<file path="config.mk">
export PLATFORM = asap7
export DESIGN_NAME = psum_bram_reader
export DESIGN_NICKNAME = d
export VERILOG_FILES = /design/src/rtl/psum_bram_reader.sv
export SDC_FILE = /design/constraint.sdc
export NUM_CORES = 2
export LEC_CHECK = 0
export BUFFER_PORTS_ARGS = -buffer_cell BUFx3_ASAP7_75t_R
export CAP_MARGIN = 10
export CORE_ASPECT_RATIO = 0.7
export CORE_MARGIN = 3
export CORE_UTILIZATION = 50
export CORNER = WC
export CTS_BUF_LIST = BUFx8_ASAP7_75t_R
export CTS_CLUSTER_SIZE = 10
export DETAILED_ROUTE_END_ITERATION = 8
export PLACE_DENSITY = 0.77
export SLEW_MARGIN = 40
export SYNTH_ARGS = -nofsm -noshare
export SYNTH_HDL_FRONTEND = slang
export SYNTH_SLANG_ARGS = --single-unit
</file>
<file path="constraint.sdc">
# times in ps, capacitances in fF
create_clock -name clk -period 1307 [get_ports clk]
set_input_delay 65.35 -clock clk [delete_from_list [all_inputs] [get_ports clk]]
set_output_delay 65.35 -clock clk [all_outputs]
set_load 1 [all_outputs]
</file>
<file path="src/rtl/psum_bram_reader.sv">
// psum_bram_reader
//   Streams a programmed range of psum BRAM words to a downstream consumer
//   over a valid/ready handshake. It hides the 1-cycle BRAM read latency
//   and absorbs backpressure with a 4-entry FIFO. It sustains one word per
//   cycle while the consumer stays ready.
//
// Ports
//   clk            : system clock, rising edge
//   reset          : asynchronous active-low reset
//   start          : one-cycle pulse, sampled only in IDLE
//   base_addr      : first BRAM address, latched on start
//   num_words      : word count 0..1024, latched on start
//   psum_read_en   : BRAM read enable
//   psum_BRAM_addr : BRAM read address, held while psum_read_en is low
//   bram_rdata     : BRAM read data, valid the cycle after psum_read_en
//   out_data       : FIFO head word
//   out_valid      : out_data valid
//   out_ready      : consumer accept
//   out_last       : high with out_valid on the final word of the range
//   busy           : high in any state other than IDLE
//   read_done      : one-cycle pulse at completion
module psum_bram_reader #(
  parameter int GBF_DATA_BITWIDTH  = 512,
  parameter int BRAM_ADDR_BITWIDTH = 10
) (
  input  logic                            clk,
  input  logic                            reset,
  input  logic                            start,
  input  logic [BRAM_ADDR_BITWIDTH-1:0]   base_addr,
  input  logic [BRAM_ADDR_BITWIDTH:0]     num_words,
  output logic                            psum_read_en,
  output logic [BRAM_ADDR_BITWIDTH-1:0]   psum_BRAM_addr,
  input  logic [GBF_DATA_BITWIDTH-1:0]    bram_rdata,
  output logic [GBF_DATA_BITWIDTH-1:0]    out_data,
  output logic                            out_valid,
  input  logic                            out_ready,
  output logic                            out_last,
  output logic                            busy,
  output logic                            read_done
);

  localparam int AW = BRAM_ADDR_BITWIDTH;
  localparam int DW = GBF_DATA_BITWIDTH;
  localparam int CW = BRAM_ADDR_BITWIDTH + 1;
  localparam logic [CW-1:0] CNT_ONE = {{(CW-1){1'b0}}, 1'b1};

  typedef enum logic [1:0] {
    IDLE  = 2'd0,
    READ  = 2'd1,
    DRAIN = 2'd2,
    DONE  = 2'd3
  } state_t;

  state_t          state_r;
  logic [AW-1:0]   base_r;
  logic [CW-1:0]   num_r;
  logic [CW-1:0]   issued_r;
  logic [CW-1:0]   delivered_r;
  // High while the data for last cycle's read is on bram_rdata; it is
  // captured into the FIFO at the end of this cycle.
  logic            inflight_r;

  logic [DW-1:0]   fifo_mem_r [4];
  logic [1:0]      wr_ptr_r;
  logic [1:0]      rd_ptr_r;
  logic [2:0]      count_r;

  logic            push_s;
  logic            pop_s;
  logic [2:0]      count_next_s;
  logic [1:0]      rd_ptr_next_s;
  logic [CW-1:0]   delivered_next_s;
  logic            can_issue_s;
  logic [DW-1:0]   head_next_s;
  logic            last_next_s;

  // Next-cycle FIFO occupancy, head word and issue budget.
  always_comb begin
    push_s           = inflight_r;
    pop_s            = out_valid && out_ready;
    count_next_s     = count_r + {2'b00, push_s} - {2'b00, pop_s};
    rd_ptr_next_s    = rd_ptr_r + {1'b0, pop_s};
    delivered_next_s = delivered_r + {{AW{1'b0}}, pop_s};
    // The read enable being driven now becomes next cycle's in-flight read,
    // so the budget for next cycle's read counts it alongside the FIFO.
    can_issue_s      = ((count_next_s + {2'b00, psum_read_en}) <= 3'd2);
    if (count_next_s == 3'd0) begin
      head_next_s = out_data;
    end else if (count_r == {2'b00, pop_s}) begin
      // FIFO drains to empty this edge, so the new head is the word being
      // pushed right now (it is also written into the slot at rd_ptr_next).
      head_next_s = bram_rdata;
    end else begin
      head_next_s = fifo_mem_r[rd_ptr_next_s];
    end
    if ((count_next_s != 3'd0) && (delivered_next_s == (num_r - CNT_ONE))) begin
      last_next_s = 1'b1;
    end else begin
      last_next_s = 1'b0;
    end
  end

  // Control FSM: range latch, read issue, completion and status outputs.
  always_ff @(posedge clk or negedge reset) begin
    if (!reset) begin
      state_r        <= IDLE;
      base_r         <= {AW{1'b0}};
      num_r          <= {CW{1'b0}};
      issued_r       <= {CW{1'b0}};
      psum_read_en   <= 1'b0;
      psum_BRAM_addr <= {AW{1'b0}};
      busy           <= 1'b0;
      read_done      <= 1'b0;
    end else begin
      case (state_r)
        IDLE: begin
          read_done <= 1'b0;
          if (start) begin
            base_r <= base_addr;
            num_r  <= num_words;
            busy   <= 1'b1;
            if (num_words == {CW{1'b0}}) begin
              psum_read_en <= 1'b0;
              issued_r     <= {CW{1'b0}};
              read_done    <= 1'b1;
              state_r      <= DONE;
            end else begin
              // First read goes out in the cycle right after start.
              psum_read_en   <= 1'b1;
              psum_BRAM_addr <= base_addr;
              issued_r       <= CNT_ONE;
              state_r        <= READ;
            end
          end else begin
            psum_read_en <= 1'b0;
            busy         <= 1'b0;
          end
        end
        READ: begin
          if ((issued_r < num_r) && can_issue_s) begin
            psum_read_en   <= 1'b1;
            psum_BRAM_addr <= base_r + issued_r[AW-1:0];
            issued_r       <= issued_r + CNT_ONE;
            if ((issued_r + CNT_ONE) == num_r) begin
              state_r <= DRAIN;
            end else begin
              state_r <= READ;
            end
          end else begin
            psum_read_en <= 1'b0;
            if (issued_r == num_r) begin
              state_r <= DRAIN;
            end else begin
              state_r <= READ;
            end
          end
        end
        DRAIN: begin
          psum_read_en <= 1'b0;
          if (pop_s && out_last) begin
            read_done <= 1'b1;
            state_r   <= DONE;
          end else begin
            state_r <= DRAIN;
          end
        end
        DONE: begin
          psum_read_en <= 1'b0;
          read_done    <= 1'b0;
          busy         <= 1'b0;
          state_r      <= IDLE;
        end
        default: begin
          psum_read_en <= 1'b0;
          read_done    <= 1'b0;
          busy         <= 1'b0;
          state_r      <= IDLE;
        end
      endcase
    end
  end

  // FIFO storage, occupancy, deliver counter and registered stream outputs.
  always_ff @(posedge clk or negedge reset) begin
    if (!reset) begin
      for (int i = 0; i < 4; i++) begin
        fifo_mem_r[i] <= {DW{1'b0}};
      end
      wr_ptr_r    <= 2'd0;
      rd_ptr_r    <= 2'd0;
      count_r     <= 3'd0;
      inflight_r  <= 1'b0;
      delivered_r <= {CW{1'b0}};
      out_data    <= {DW{1'b0}};
      out_valid   <= 1'b0;
      out_last    <= 1'b0;
    end else begin
      inflight_r <= psum_read_en;
      // Capture is unconditional: the issue budget keeps the FIFO from overflowing.
      if (push_s) begin
        fifo_mem_r[wr_ptr_r] <= bram_rdata;
        wr_ptr_r             <= wr_ptr_r + 2'd1;
      end else begin
        wr_ptr_r <= wr_ptr_r;
      end
      rd_ptr_r  <= rd_ptr_next_s;
      count_r   <= count_next_s;
      out_valid <= (count_next_s != 3'd0);
      out_data  <= head_next_s;
      out_last  <= last_next_s;
      if ((state_r == IDLE) && start) begin
        delivered_r <= {CW{1'b0}};
      end else begin
        delivered_r <= delivered_next_s;
      end
    end
  end

endmodule

</file>
<file path="asap7_excerpts/config.mk">
# From asap7/config.mk (excerpt)
# A value set with ?= is a default, which the design's own settings replace.
export DONT_USE_CELLS          = *x1p*_ASAP7* *xp*_ASAP7*
export DONT_USE_CELLS          += SDF* ICG*
export MIN_ROUTING_LAYER       ?= M2
export MIN_CLK_ROUTING_LAYER   ?= M4
export MAX_ROUTING_LAYER       ?= M7
</file>
<file path="asap7_excerpts/tech.lef">
# From asap7/lef/asap7_tech_1x_201209.lef (excerpt)
LAYER M1
  TYPE ROUTING ;
  DIRECTION VERTICAL ;
  PITCH 0.036 ;
  WIDTH 0.018 ;
END M1
LAYER M2
  TYPE ROUTING ;
  DIRECTION HORIZONTAL ;
  WIDTH 0.018 ;
  PITCH 0.045 0.036 ;
END M2
LAYER M3
  TYPE ROUTING ;
  DIRECTION VERTICAL ;
  PITCH 0.036 ;
  WIDTH 0.018 ;
END M3
LAYER M4
  TYPE ROUTING ;
  DIRECTION HORIZONTAL ;
  PITCH 0.048 ;
  WIDTH 0.024 ;
END M4
LAYER M5
  TYPE ROUTING ;
  DIRECTION VERTICAL ;
  PITCH 0.048 ;
  WIDTH 0.024 ;
END M5
LAYER M6
  TYPE ROUTING ;
  DIRECTION HORIZONTAL ;
  PITCH 0.064 ;
  WIDTH 0.032 ;
END M6
LAYER M7
  TYPE ROUTING ;
  DIRECTION VERTICAL ;
  PITCH 0.064 ;
  WIDTH 0.032 ;
  TYPE ROUTING ;
  DIRECTION VERTICAL ;
END M7
# From asap7/lef/asap7sc7p5t_28_R_1x_220121a.lef (excerpt)
SITE asap7sc7p5t
  CLASS CORE ;
  SIZE 0.054 BY 0.270 ;
END asap7sc7p5t
</file>
<file path="asap7_excerpts/setRC.tcl">
# From asap7/setRC.tcl (excerpt)
# Resistance in kohm and capacitance in fF, per um of wire. Final timing uses extracted values instead.
set_layer_rc -layer M2 -resistance 4.62311E-02 -capacitance 1.84542E-01
set_layer_rc -layer M3 -resistance 3.63251E-02 -capacitance 1.53955E-01
set_layer_rc -layer M4 -resistance 2.03083E-02 -capacitance 1.89434E-01
set_layer_rc -layer M5 -resistance 1.93005E-02 -capacitance 1.71593E-01
set_layer_rc -layer M6 -resistance 1.18619E-02 -capacitance 1.76146E-01
set_layer_rc -layer M7 -resistance 1.25311E-02 -capacitance 1.47030E-01
set_wire_rc -signal -resistance 3.23151E-02 -capacitance 1.73323E-01
set_wire_rc -clock -resistance 5.13971E-02 -capacitance 1.44549E-01
</file>
<file path="asap7_excerpts/cells.lib">
/* Excerpt of the cell library that the flow read, with its values unchanged. It holds, for a
   selection of cell families, the type with the most total area after synthesis. It also covers
   part of the worst setup path after synthesis. Delay tables are given for some arcs of that path,
   cut to the rows and columns near its slews and loads. Where several tables fit an arc's edges,
   the slowest sets its delay; tables that set no delay on this path are left out. Further tables
   are examples, with their first few index points only. Units and nominal conditions, the same in
   each file, are given once. Everything else is left out. */
/* asap7/lib/NLDM/asap7sc7p5t_AO_RVT_SS_nldm_211120.lib.gz */
library (asap7sc7p5t_AO_RVT_SS_nldm_211120) {
  delay_model : table_lookup;
  capacitive_load_unit (1,ff);
  leakage_power_unit : "1pW";
  time_unit : "1ps";
  voltage_unit : "1V";
  input_threshold_pct_fall : 50;
  input_threshold_pct_rise : 50;
  nom_temperature : 100;
  nom_voltage : 0.63;
  output_threshold_pct_fall : 50;
  output_threshold_pct_rise : 50;
  slew_lower_threshold_pct_fall : 10;
  slew_lower_threshold_pct_rise : 10;
  slew_upper_threshold_pct_fall : 90;
  slew_upper_threshold_pct_rise : 90;
  operating_conditions (PVT_0P63V_100C) {
    process : 1;
    temperature : 100;
    voltage : 0.63;
  }
  power_lut_template (power_template_7x7_x1) {
    variable_1 : input_transition_time;
    variable_2 : total_output_net_capacitance;
  }
  cell (AO21x1_ASAP7_75t_R) {
    area : 0.08748;
    leakage_power () {
      value : 1595.57;
    }
    pin (Y) {
      direction : output;
      function : "(A1 * A2) + (B)";
      internal_power () {
        related_pin : "B";
        when : "(!A1 * !A2)";
        rise_power (power_template_7x7_x1) {
          index_1 ("5, 10");
          index_2 ("0.72, 1.44, 2.88");
          values ( \
            "0.0825674, 0.085276, 0.087346", \
            "0.0801757, 0.0829891, 0.0852547" \
          );
        }
      }
    }
    pin (A1) {
      direction : input;
      capacitance : 0.514506;
    }
    pin (A2) {
      direction : input;
      capacitance : 0.528252;
    }
    pin (B) {
      direction : input;
      capacitance : 0.529141;
    }
  }
}
/* asap7/lib/NLDM/asap7sc7p5t_INVBUF_RVT_SS_nldm_220122.lib.gz */
library (asap7sc7p5t_INVBUF_RVT_SS_nldm_211120) {
  lu_table_template (delay_template_7x7_x1) {
    variable_1 : input_net_transition;
    variable_2 : total_output_net_capacitance;
  }
  cell (BUFx3_ASAP7_75t_R) {
    area : 0.08748;
    pin (Y) {
      direction : output;
      function : "A";
      timing () {
        related_pin : "A";
        timing_sense : positive_unate;
        timing_type : combinational;
        cell_rise (delay_template_7x7_x1) {
          index_1 ("20, 40");
          index_2 ("2.88, 5.76, 11.52");
          values ( \
            "30.8771, 37.5719, 50.2205", \
            "37.6256, 44.2903, 56.9299" \
          );
        }
      }
    }
    pin (A) {
      direction : input;
      capacitance : 0.587707;
    }
  }
  cell (INVx2_ASAP7_75t_R) {
    area : 0.05832;
    pin (Y) {
      direction : output;
      function : "!A";
      timing () {
        related_pin : "A";
        timing_sense : negative_unate;
        timing_type : combinational;
        cell_rise (delay_template_7x7_x1) {
          index_1 ("40, 80");
          index_2 ("1.44, 2.88, 5.76, 11.52");
          values ( \
            "19.1038, 26.0429, 36.1645, 54.5015", \
            "25.2373, 34.8508, 49.1032, 69.9361" \
          );
        }
      }
    }
    pin (A) {
      direction : input;
      capacitance : 1.10936;
    }
  }
}
/* asap7/lib/NLDM/asap7sc7p5t_SEQ_RVT_SS_nldm_220123.lib */
library (asap7sc7p5t_SEQ_RVT_SS_nldm_220123) {
  power_lut_template (passive_power_template_7x1) {
    variable_1 : input_transition_time;
  }
  cell (DFFASRHQNx1_ASAP7_75t_R) {
    area : 0.37908;
    leakage_power () {
      value : 4004.39;
    }
    pin (QN) {
      direction : output;
      function : "IQN";
    }
    pin (CLK) {
      direction : input;
      capacitance : 0.433982;
      internal_power () {
        when : "(!D * !RESETN * !SETN * !QN)";
        rise_power (passive_power_template_7x1) {
          index_1 ("5, 10");
          values ( \
            "0.212268, 0.210696" \
          );
        }
      }
    }
    pin (D) {
      direction : input;
      capacitance : 0.527811;
    }
    pin (RESETN) {
      direction : input;
      capacitance : 0.704025;
    }
    pin (SETN) {
      direction : input;
      capacitance : 1.02641;
    }
    ff (IQN,IQNN) {
      clear : "!SETN";
      clocked_on : "CLK";
      next_state : "!D";
      preset : "!RESETN";
    }
  }
}
/* asap7/lib/NLDM/asap7sc7p5t_SIMPLE_RVT_SS_nldm_211120.lib.gz */
library (asap7sc7p5t_SIMPLE_RVT_SS_nldm_211120) {
  lu_table_template (delay_template_7x7_x1) {
    variable_1 : input_net_transition;
    variable_2 : total_output_net_capacitance;
  }
  cell (AND2x2_ASAP7_75t_R) {
    area : 0.08748;
    pin (Y) {
      direction : output;
      function : "(A * B)";
      timing () {
        related_pin : "A";
        timing_sense : positive_unate;
        timing_type : combinational;
        cell_fall (delay_template_7x7_x1) {
          index_1 ("10, 20, 40");
          index_2 ("1.44, 2.88");
          values ( \
            "31.3607, 36.1011", \
            "34.9035, 39.6551", \
            "42.3114, 47.0452" \
          );
        }
      }
    }
    pin (A) {
      direction : input;
      capacitance : 0.447496;
    }
    pin (B) {
      direction : input;
      capacitance : 0.490388;
    }
  }
  cell (FAx1_ASAP7_75t_R) {
    area : 0.20412;
    pin (CON) {
      direction : output;
      function : "(!A * !B) + (!A * !CI) + (!B * !CI)";
      timing () {
        related_pin : "B";
        timing_sense : negative_unate;
        timing_type : combinational;
        when : "(!A * CI)";
        cell_rise (delay_template_7x7_x1) {
          index_1 ("10, 20, 40");
          index_2 ("0.72, 1.44, 2.88");
          values ( \
            "32.6253, 42.1087, 60.6915", \
            "35.271, 44.8425, 63.7825", \
            "41.2688, 50.8346, 69.5097" \
          );
        }
      }
    }
    pin (SN) {
      direction : output;
      function : "(A * B * !CI) + (A * !B * CI) + (!A * B * CI) + (!A * !B * !CI)";
    }
    pin (A) {
      direction : input;
      capacitance : 1.68142;
    }
    pin (B) {
      direction : input;
      capacitance : 1.83977;
    }
    pin (CI) {
      direction : input;
      capacitance : 1.3961;
    }
  }
  cell (NOR2x1_ASAP7_75t_R) {
    area : 0.08748;
    leakage_power () {
      value : 1352.53;
    }
    pin (Y) {
      direction : output;
      function : "(!A * !B)";
    }
    pin (A) {
      direction : input;
      capacitance : 0.940205;
    }
    pin (B) {
      direction : input;
      capacitance : 0.955654;
    }
  }
  cell (OR3x1_ASAP7_75t_R) {
    area : 0.08748;
    pin (Y) {
      direction : output;
      function : "(A) + (B) + (C)";
      timing () {
        related_pin : "C";
        timing_sense : positive_unate;
        timing_type : combinational;
        cell_rise (delay_template_7x7_x1) {
          index_1 ("10, 20, 40");
          index_2 ("1.44, 2.88");
          values ( \
            "27.2784, 36.7692", \
            "30.7887, 40.28", \
            "36.9696, 46.4907" \
          );
        }
      }
    }
    pin (A) {
      direction : input;
      capacitance : 0.549179;
    }
    pin (B) {
      direction : input;
      capacitance : 0.510903;
    }
    pin (C) {
      direction : input;
      capacitance : 0.511424;
    }
  }
  cell (XNOR2x2_ASAP7_75t_R) {
    area : 0.16038;
    pin (Y) {
      direction : output;
      function : "(A * B) + (!A * !B)";
      timing () {
        related_pin : "B";
        timing_sense : positive_unate;
        timing_type : combinational;
        when : "A";
        cell_fall (delay_template_7x7_x1) {
          index_1 ("10, 20");
          index_2 ("1.44, 2.88, 5.76");
          values ( \
            "41.0996, 46.6549, 55.6724", \
            "43.4133, 48.9818, 57.9701" \
          );
        }
      }
    }
    pin (A) {
      direction : input;
      capacitance : 0.902191;
    }
    pin (B) {
      direction : input;
      capacitance : 0.858791;
    }
  }
}
</file>
== The excerpt's cells in the synthesized netlist ==
{| class="wikitable"
|+ Cells by type
! cell !! count !! total area (um^2)
|-
| DFFASRHQNx1 || 2628 || 996.222
|-
| AO21x1 || 2615 || 228.760
|-
| NOR2x1 || 2585 || 226.136
|-
| AND2x2 || 1056 || 92.379
|-
| OR3x1 || 528 || 46.189
|-
| XNOR2x2 || 48 || 7.698
|-
| BUFx3 || 73 || 6.386
|-
| FAx1 || 2 || 0.408
|-
| INVx2 || 3 || 0.175
|-
| types not in the excerpt (27) || 3310 || 314.170
|-
| total || 12848 || 1918.524
|}

== Slew, load and delay along the worst setup path after synthesis ==
Ideal clock, no wire load.

* Kind: register to register
* Clock arrival at the launching flip-flop: 0.0 ps

{| class="wikitable"
|+ Arc by arc
! cell !! arc !! transitions !! input transition (ps) !! fanout !! load (fF) !! cell delay (ps)
|-
| DFFASRHQNx1 || CLK to QN || rise to fall || 0.0 || 7 || 4.17 || 111.2
|-
| INVx2 || A to Y || fall to rise || 72.1 || 4 || 2.96 || 33.5
|-
| AND3x1 || C to Y || rise to rise || 40.4 || 2 || 1.05 || 44.0
|-
| OR3x1 || C to Y || rise to rise || 24.9 || 3 || 1.54 || 33.0
|-
| INVx1 || A to Y || rise to fall || 27.8 || 2 || 2.35 || 24.5
|-
| FAx1 || B to CON || fall to rise || 29.1 || 1 || 0.90 || 40.4
|-
| XNOR2x2 || A to Y || rise to fall || 66.5 || 1 || 0.77 || 65.4
|-
| XNOR2x2 || B to Y || fall to fall || 15.9 || 4 || 1.97 || 44.5
|-
| AND2x2 || A to Y || fall to fall || 22.5 || 1 || 0.81 || 33.7
|-
| AOI221x1 || C to Y || fall to rise || 12.6 || 2 || 0.94 || 22.8
|-
| AND5x1 || C to Y || rise to rise || 35.8 || 4 || 3.45 || 80.8
|-
| AOI21x1 || B to Y || rise to fall || 62.9 || 2 || 1.08 || 25.7
|-
| INVx1 || A to Y || fall to rise || 27.4 || 2 || 0.96 || 18.9
|-
| BUFx3 || A to Y || rise to rise || 22.2 || 10 || 3.96 || 34.1
|-
| AND3x1 || C to Y || rise to rise || 25.2 || 1 || 0.44 || 36.2
|-
| AO221x1 || C to Y || rise to rise || 17.1 || 1 || 0.53 || 28.3
|}

* Data arrival time: 677.0 ps
* Data required time: 1271.2 ps
* Slack: 594.2 ps

==> results.yml <==
worst_setup_path:
  arrival_ps: 1139
  path_cells: "INVx2 -> AND3x1 -> OR3x1 -> INVx1 -> FAx1 -> XNOR2x2 -> XNOR2x2 -> OR2x2 -> NOR2x2 -> INVx4 -> BUFx12f -> BUFx12 -> BUFx5 -> BUFx5 -> OAI21x1"
  cp-start-kind: "flip-flop"
  required_ps: 1460
  end_kind: "flip-flop"
  cp_slowest_cell: "DFFASRHQNx1"
  path_max_fanout: 39
  reg2reg_from: "out_valid$_DFF_PN0_"
  reg2reg_slack_ps: 321
  rr_endpoint: "out_data[439]$_DFFE_PN0N_"
  r2r.worst_path.cells: 15
  max_stage_delay_ps: 123
  critPathKind: "flip-flop to flip-flop"
routing:
  wirelength_mm: 55.4
  dr.pass1.iters: 6
  drt-initial-drc-count: 4832
  via_per_inst: 7.74
  post_drt_wl_per_cell_um: 2.75
  via_count: 156000
  drc: 0
  detail-route-antenna-nets: 0
clocking:
  cts_buffers: 314
  cts_root_buf: "BUFx8"
  cts_tree: "built"
  clkTransAtPathRegs_ps: 23
  clock_latency_ps: 194
  clock-sinks: 2628
  cts.path.max_buffers: 4
  h-tree-depth: 5
finish:
  drive_gt1_share_pct: 34.9
  stdcell_area_um2: 2460
  diodes: 0
  area_delta_synth_final_pct: 28.2
  final_common_cell: "BUFx2"
  final_core_util_pct: 64.5
  layout_common_cells: "3245 x BUFx2, 2628 x DFFASRHQNx1, 2628 x TIEHIx1, 2614 x AO21x1, 2584 x NOR2x1"
  nets: 20000
pwr:
  power_density_nw_per_um2: 4980
  power.internal_w: 0.00770
  pwr-share-clk_pct: 11.1
  leakagePower_nw: 24200
  seq_power_share_pct: 31.3
  swShare_pct: 36.9
  pwr-share-comb_pct: 57.6
  ir_drop_v: 0.00217
  p_switching_w: 0.00452
floorplanning:
  die_w_um: 80.0
  die_height_um: 57.8
  core-area_um2: 3820
  ioPinCount: 1064
  rows: 191
  start_util_pct: 50.3
  dieArea_um2: 4630
place:
  placed_area_um2: 2130
  portBuffers: 1063
  gp_congestion: 0.585
  place_hpwl_mm: 35.7
flow_run:
  maxCapViolations: 0
timing:
  tns_ps: 0
  rsz0062_at_grt: "false"
  tightestPinTransition_ps: 271
  holdWs_ps: 14.7
  hold_violations: 0
  slew_headroom_pct: 15.3
  finClkSkew_ps: 12.9
  slew_violations: 0
  fin_crit_ps: 986
  fmax_mhz: 1010
  setup_viol: 0
  final.period_utilization_pct: 75.4
synthesis:
  ys_warn_count: 1
  avgSynthCellArea_um2: 0.149
  synth_top_area_share_pct: 51.9
  synth_compound_area_share_pct: 22.4
  synth_cell_types: 36
  synth_comb_area_leader: "compound AO/OA/AOI/OAI gates"
  synthXorXnorAreaFrac_pct: 0.518
  yosys-top-cells-area: "DFFASRHQNx1 52%, AO21x1 12%, NOR2x1 12%, AND2x2 4.8%, AO221x1 3.9%"
  synth-seq-cells: 2628
  synthAdderAreaFrac_pct: 0.0828
  yosys.area.top_type: "DFFASRHQNx1"
  seq_area_frac_synth_pct: 51.9
  syn-cell-area_um2: 1920
  syn_inst: 12800
  synth_simple_gate_area_share_pct: 19.5
hold_path:
  min_path_type: "primary input to async pin"
status:
  status: "completed"
global_route:
  track_usage_pct: 13.7
  overflow: 0
  grt_pass1_wl_mm: 81.9
  grt_pass1_vias: 138000
  grt_start_max_net_pins: 91
## logic make-up after synthesis
kind of cell | Yosys count
DFF | 2628
AOI/OAI and AO/OA | 4203
adders and majority gates | 11
xor gates and xnor gates | 62
and+or+nand+nor | 4270
buffers and inverters | 1673
other | 1
## flip-flops by register name, summed over array words and instances (netlist names)
name and cells:
out_last 1, base_r 10, psum_read_en 1, out_valid 1
fifo_mem_r 2048, issued_r 11, state_r 2, read_done 1
wr_ptr_r 2, busy 1, delivered_r 11, psum_BRAM_addr 10
count_r 3, inflight_r 1, rd_ptr_r 2, num_r 11
out_data 512
## cells in the mapped netlist (all sizes together)
library cell and number:
AND4 9, AND5 4, AND2 1056, AO22 4, OA22 2, OR5 5, XOR2 14, OAI21 517
AOI211 5, OA211 523, NAND3 3, DFFASRHQN 2628, AOI21 4, BUF 1106, AO32 3, TIEHI 1
OA31 1, AOI221 2, NOR2 2585, XNOR2 48, OAI22 1, NAND2 35, INV 567, OA21 9
OR4 7, AOI22 2, OR2 11, MAJ 9, AO21 2615, AO221 515, OR3 528, FA 2
AND3 27
## power by group through the flow
stage | clock network, W | registers, W | logic [W]
3_5_place_dp | 0 | 0.00383 | 0.00642
2_1_floorplan | 0 | 0.00371 | 0.00536
6_report | 0.00136 | 0.00383 | 0.00705
5_1_grt | 0.00142 | 0.00387 | 0.00734
4_1_cts | 0.00136 | 0.00381 | 0.00679
3_3_place_gp | 0 | 0.00383 | 0.00619
## area by class of cell
cell class              count  area, um^2
clock inverters           109        5.74
inverters                 567        24.9
multi-input cells        8546         816
flip-flops and latches   2628         996
well taps                 575        16.8
repair buffers           4793         426
tie cells                2628         115
fillers                 16600        1360
clock buffers             341        59.7
## per-stage QoR
| step | cells | worst slack [ps] | total power [W] |
|---|---|---|---|
| floorplan | 15500 | 594 | 0.00907 |
| global placement | 16300 | 338 | 0.0100 |
| detailed placement | 16400 | 329 | 0.0103 |
| CTS | 20100 | 322 | 0.0120 |
| global route | 20200 | 289 | 0.0126 |
| finish | 20200 | 321 | 0.0122 |
## critical path: cells and delay by family, from the launching register on
kind | cells | cell delay (ps)
buffers and inverters | 7 | 382
and+or+nand+nor | 4 | 197
DFF | 1 | 123
xor gates and xnor gates | 2 | 114
adders and majority gates | 1 | 45
AOI/OAI and AO/OA | 1 | 39
## how the worst max path moves through the flow
stage | startpoint | end | slack (ps) | cells after the start
floorplan | out_valid$_DFF_PN0_ | psum_BRAM_addr[8]$_DFFE_PN0P_ | 594 | 15
global route | out_valid$_DFF_PN0_ | out_data[439]$_DFFE_PN0N_ | 289 | 15
finish | out_valid$_DFF_PN0_ | out_data[439]$_DFFE_PN0N_ | 321 | 15
CTS | out_valid$_DFF_PN0_ | out_data[170]$_DFFE_PN0N_ | 322 | 15
global placement | out_valid$_DFF_PN0_ | out_data[226]$_DFFE_PN0N_ | 338 | 13
detailed placement | out_valid$_DFF_PN0_ | out_data[254]$_DFFE_PN0N_ | 329 | 15
## timing repair
| item | CTS | global route |
|---|---|---|
| hold endpoints to repair | 3427 | 0 |
| setup buffers | 0 | 0 |
| hold buffers | 3185 | 0 |
## routing by layer
metal	global-route usage, %	wire length [um]	vias up
M7	0	0	-
M2	31.0	16100	84400
M5	3.76	2650	30
M1	-	-	54000
M6	0.0158	11	2
M3	28.0	27300	15900
M4	4.41	9400	1986
No activity file was read; power rests on OpenSTA's default activity.
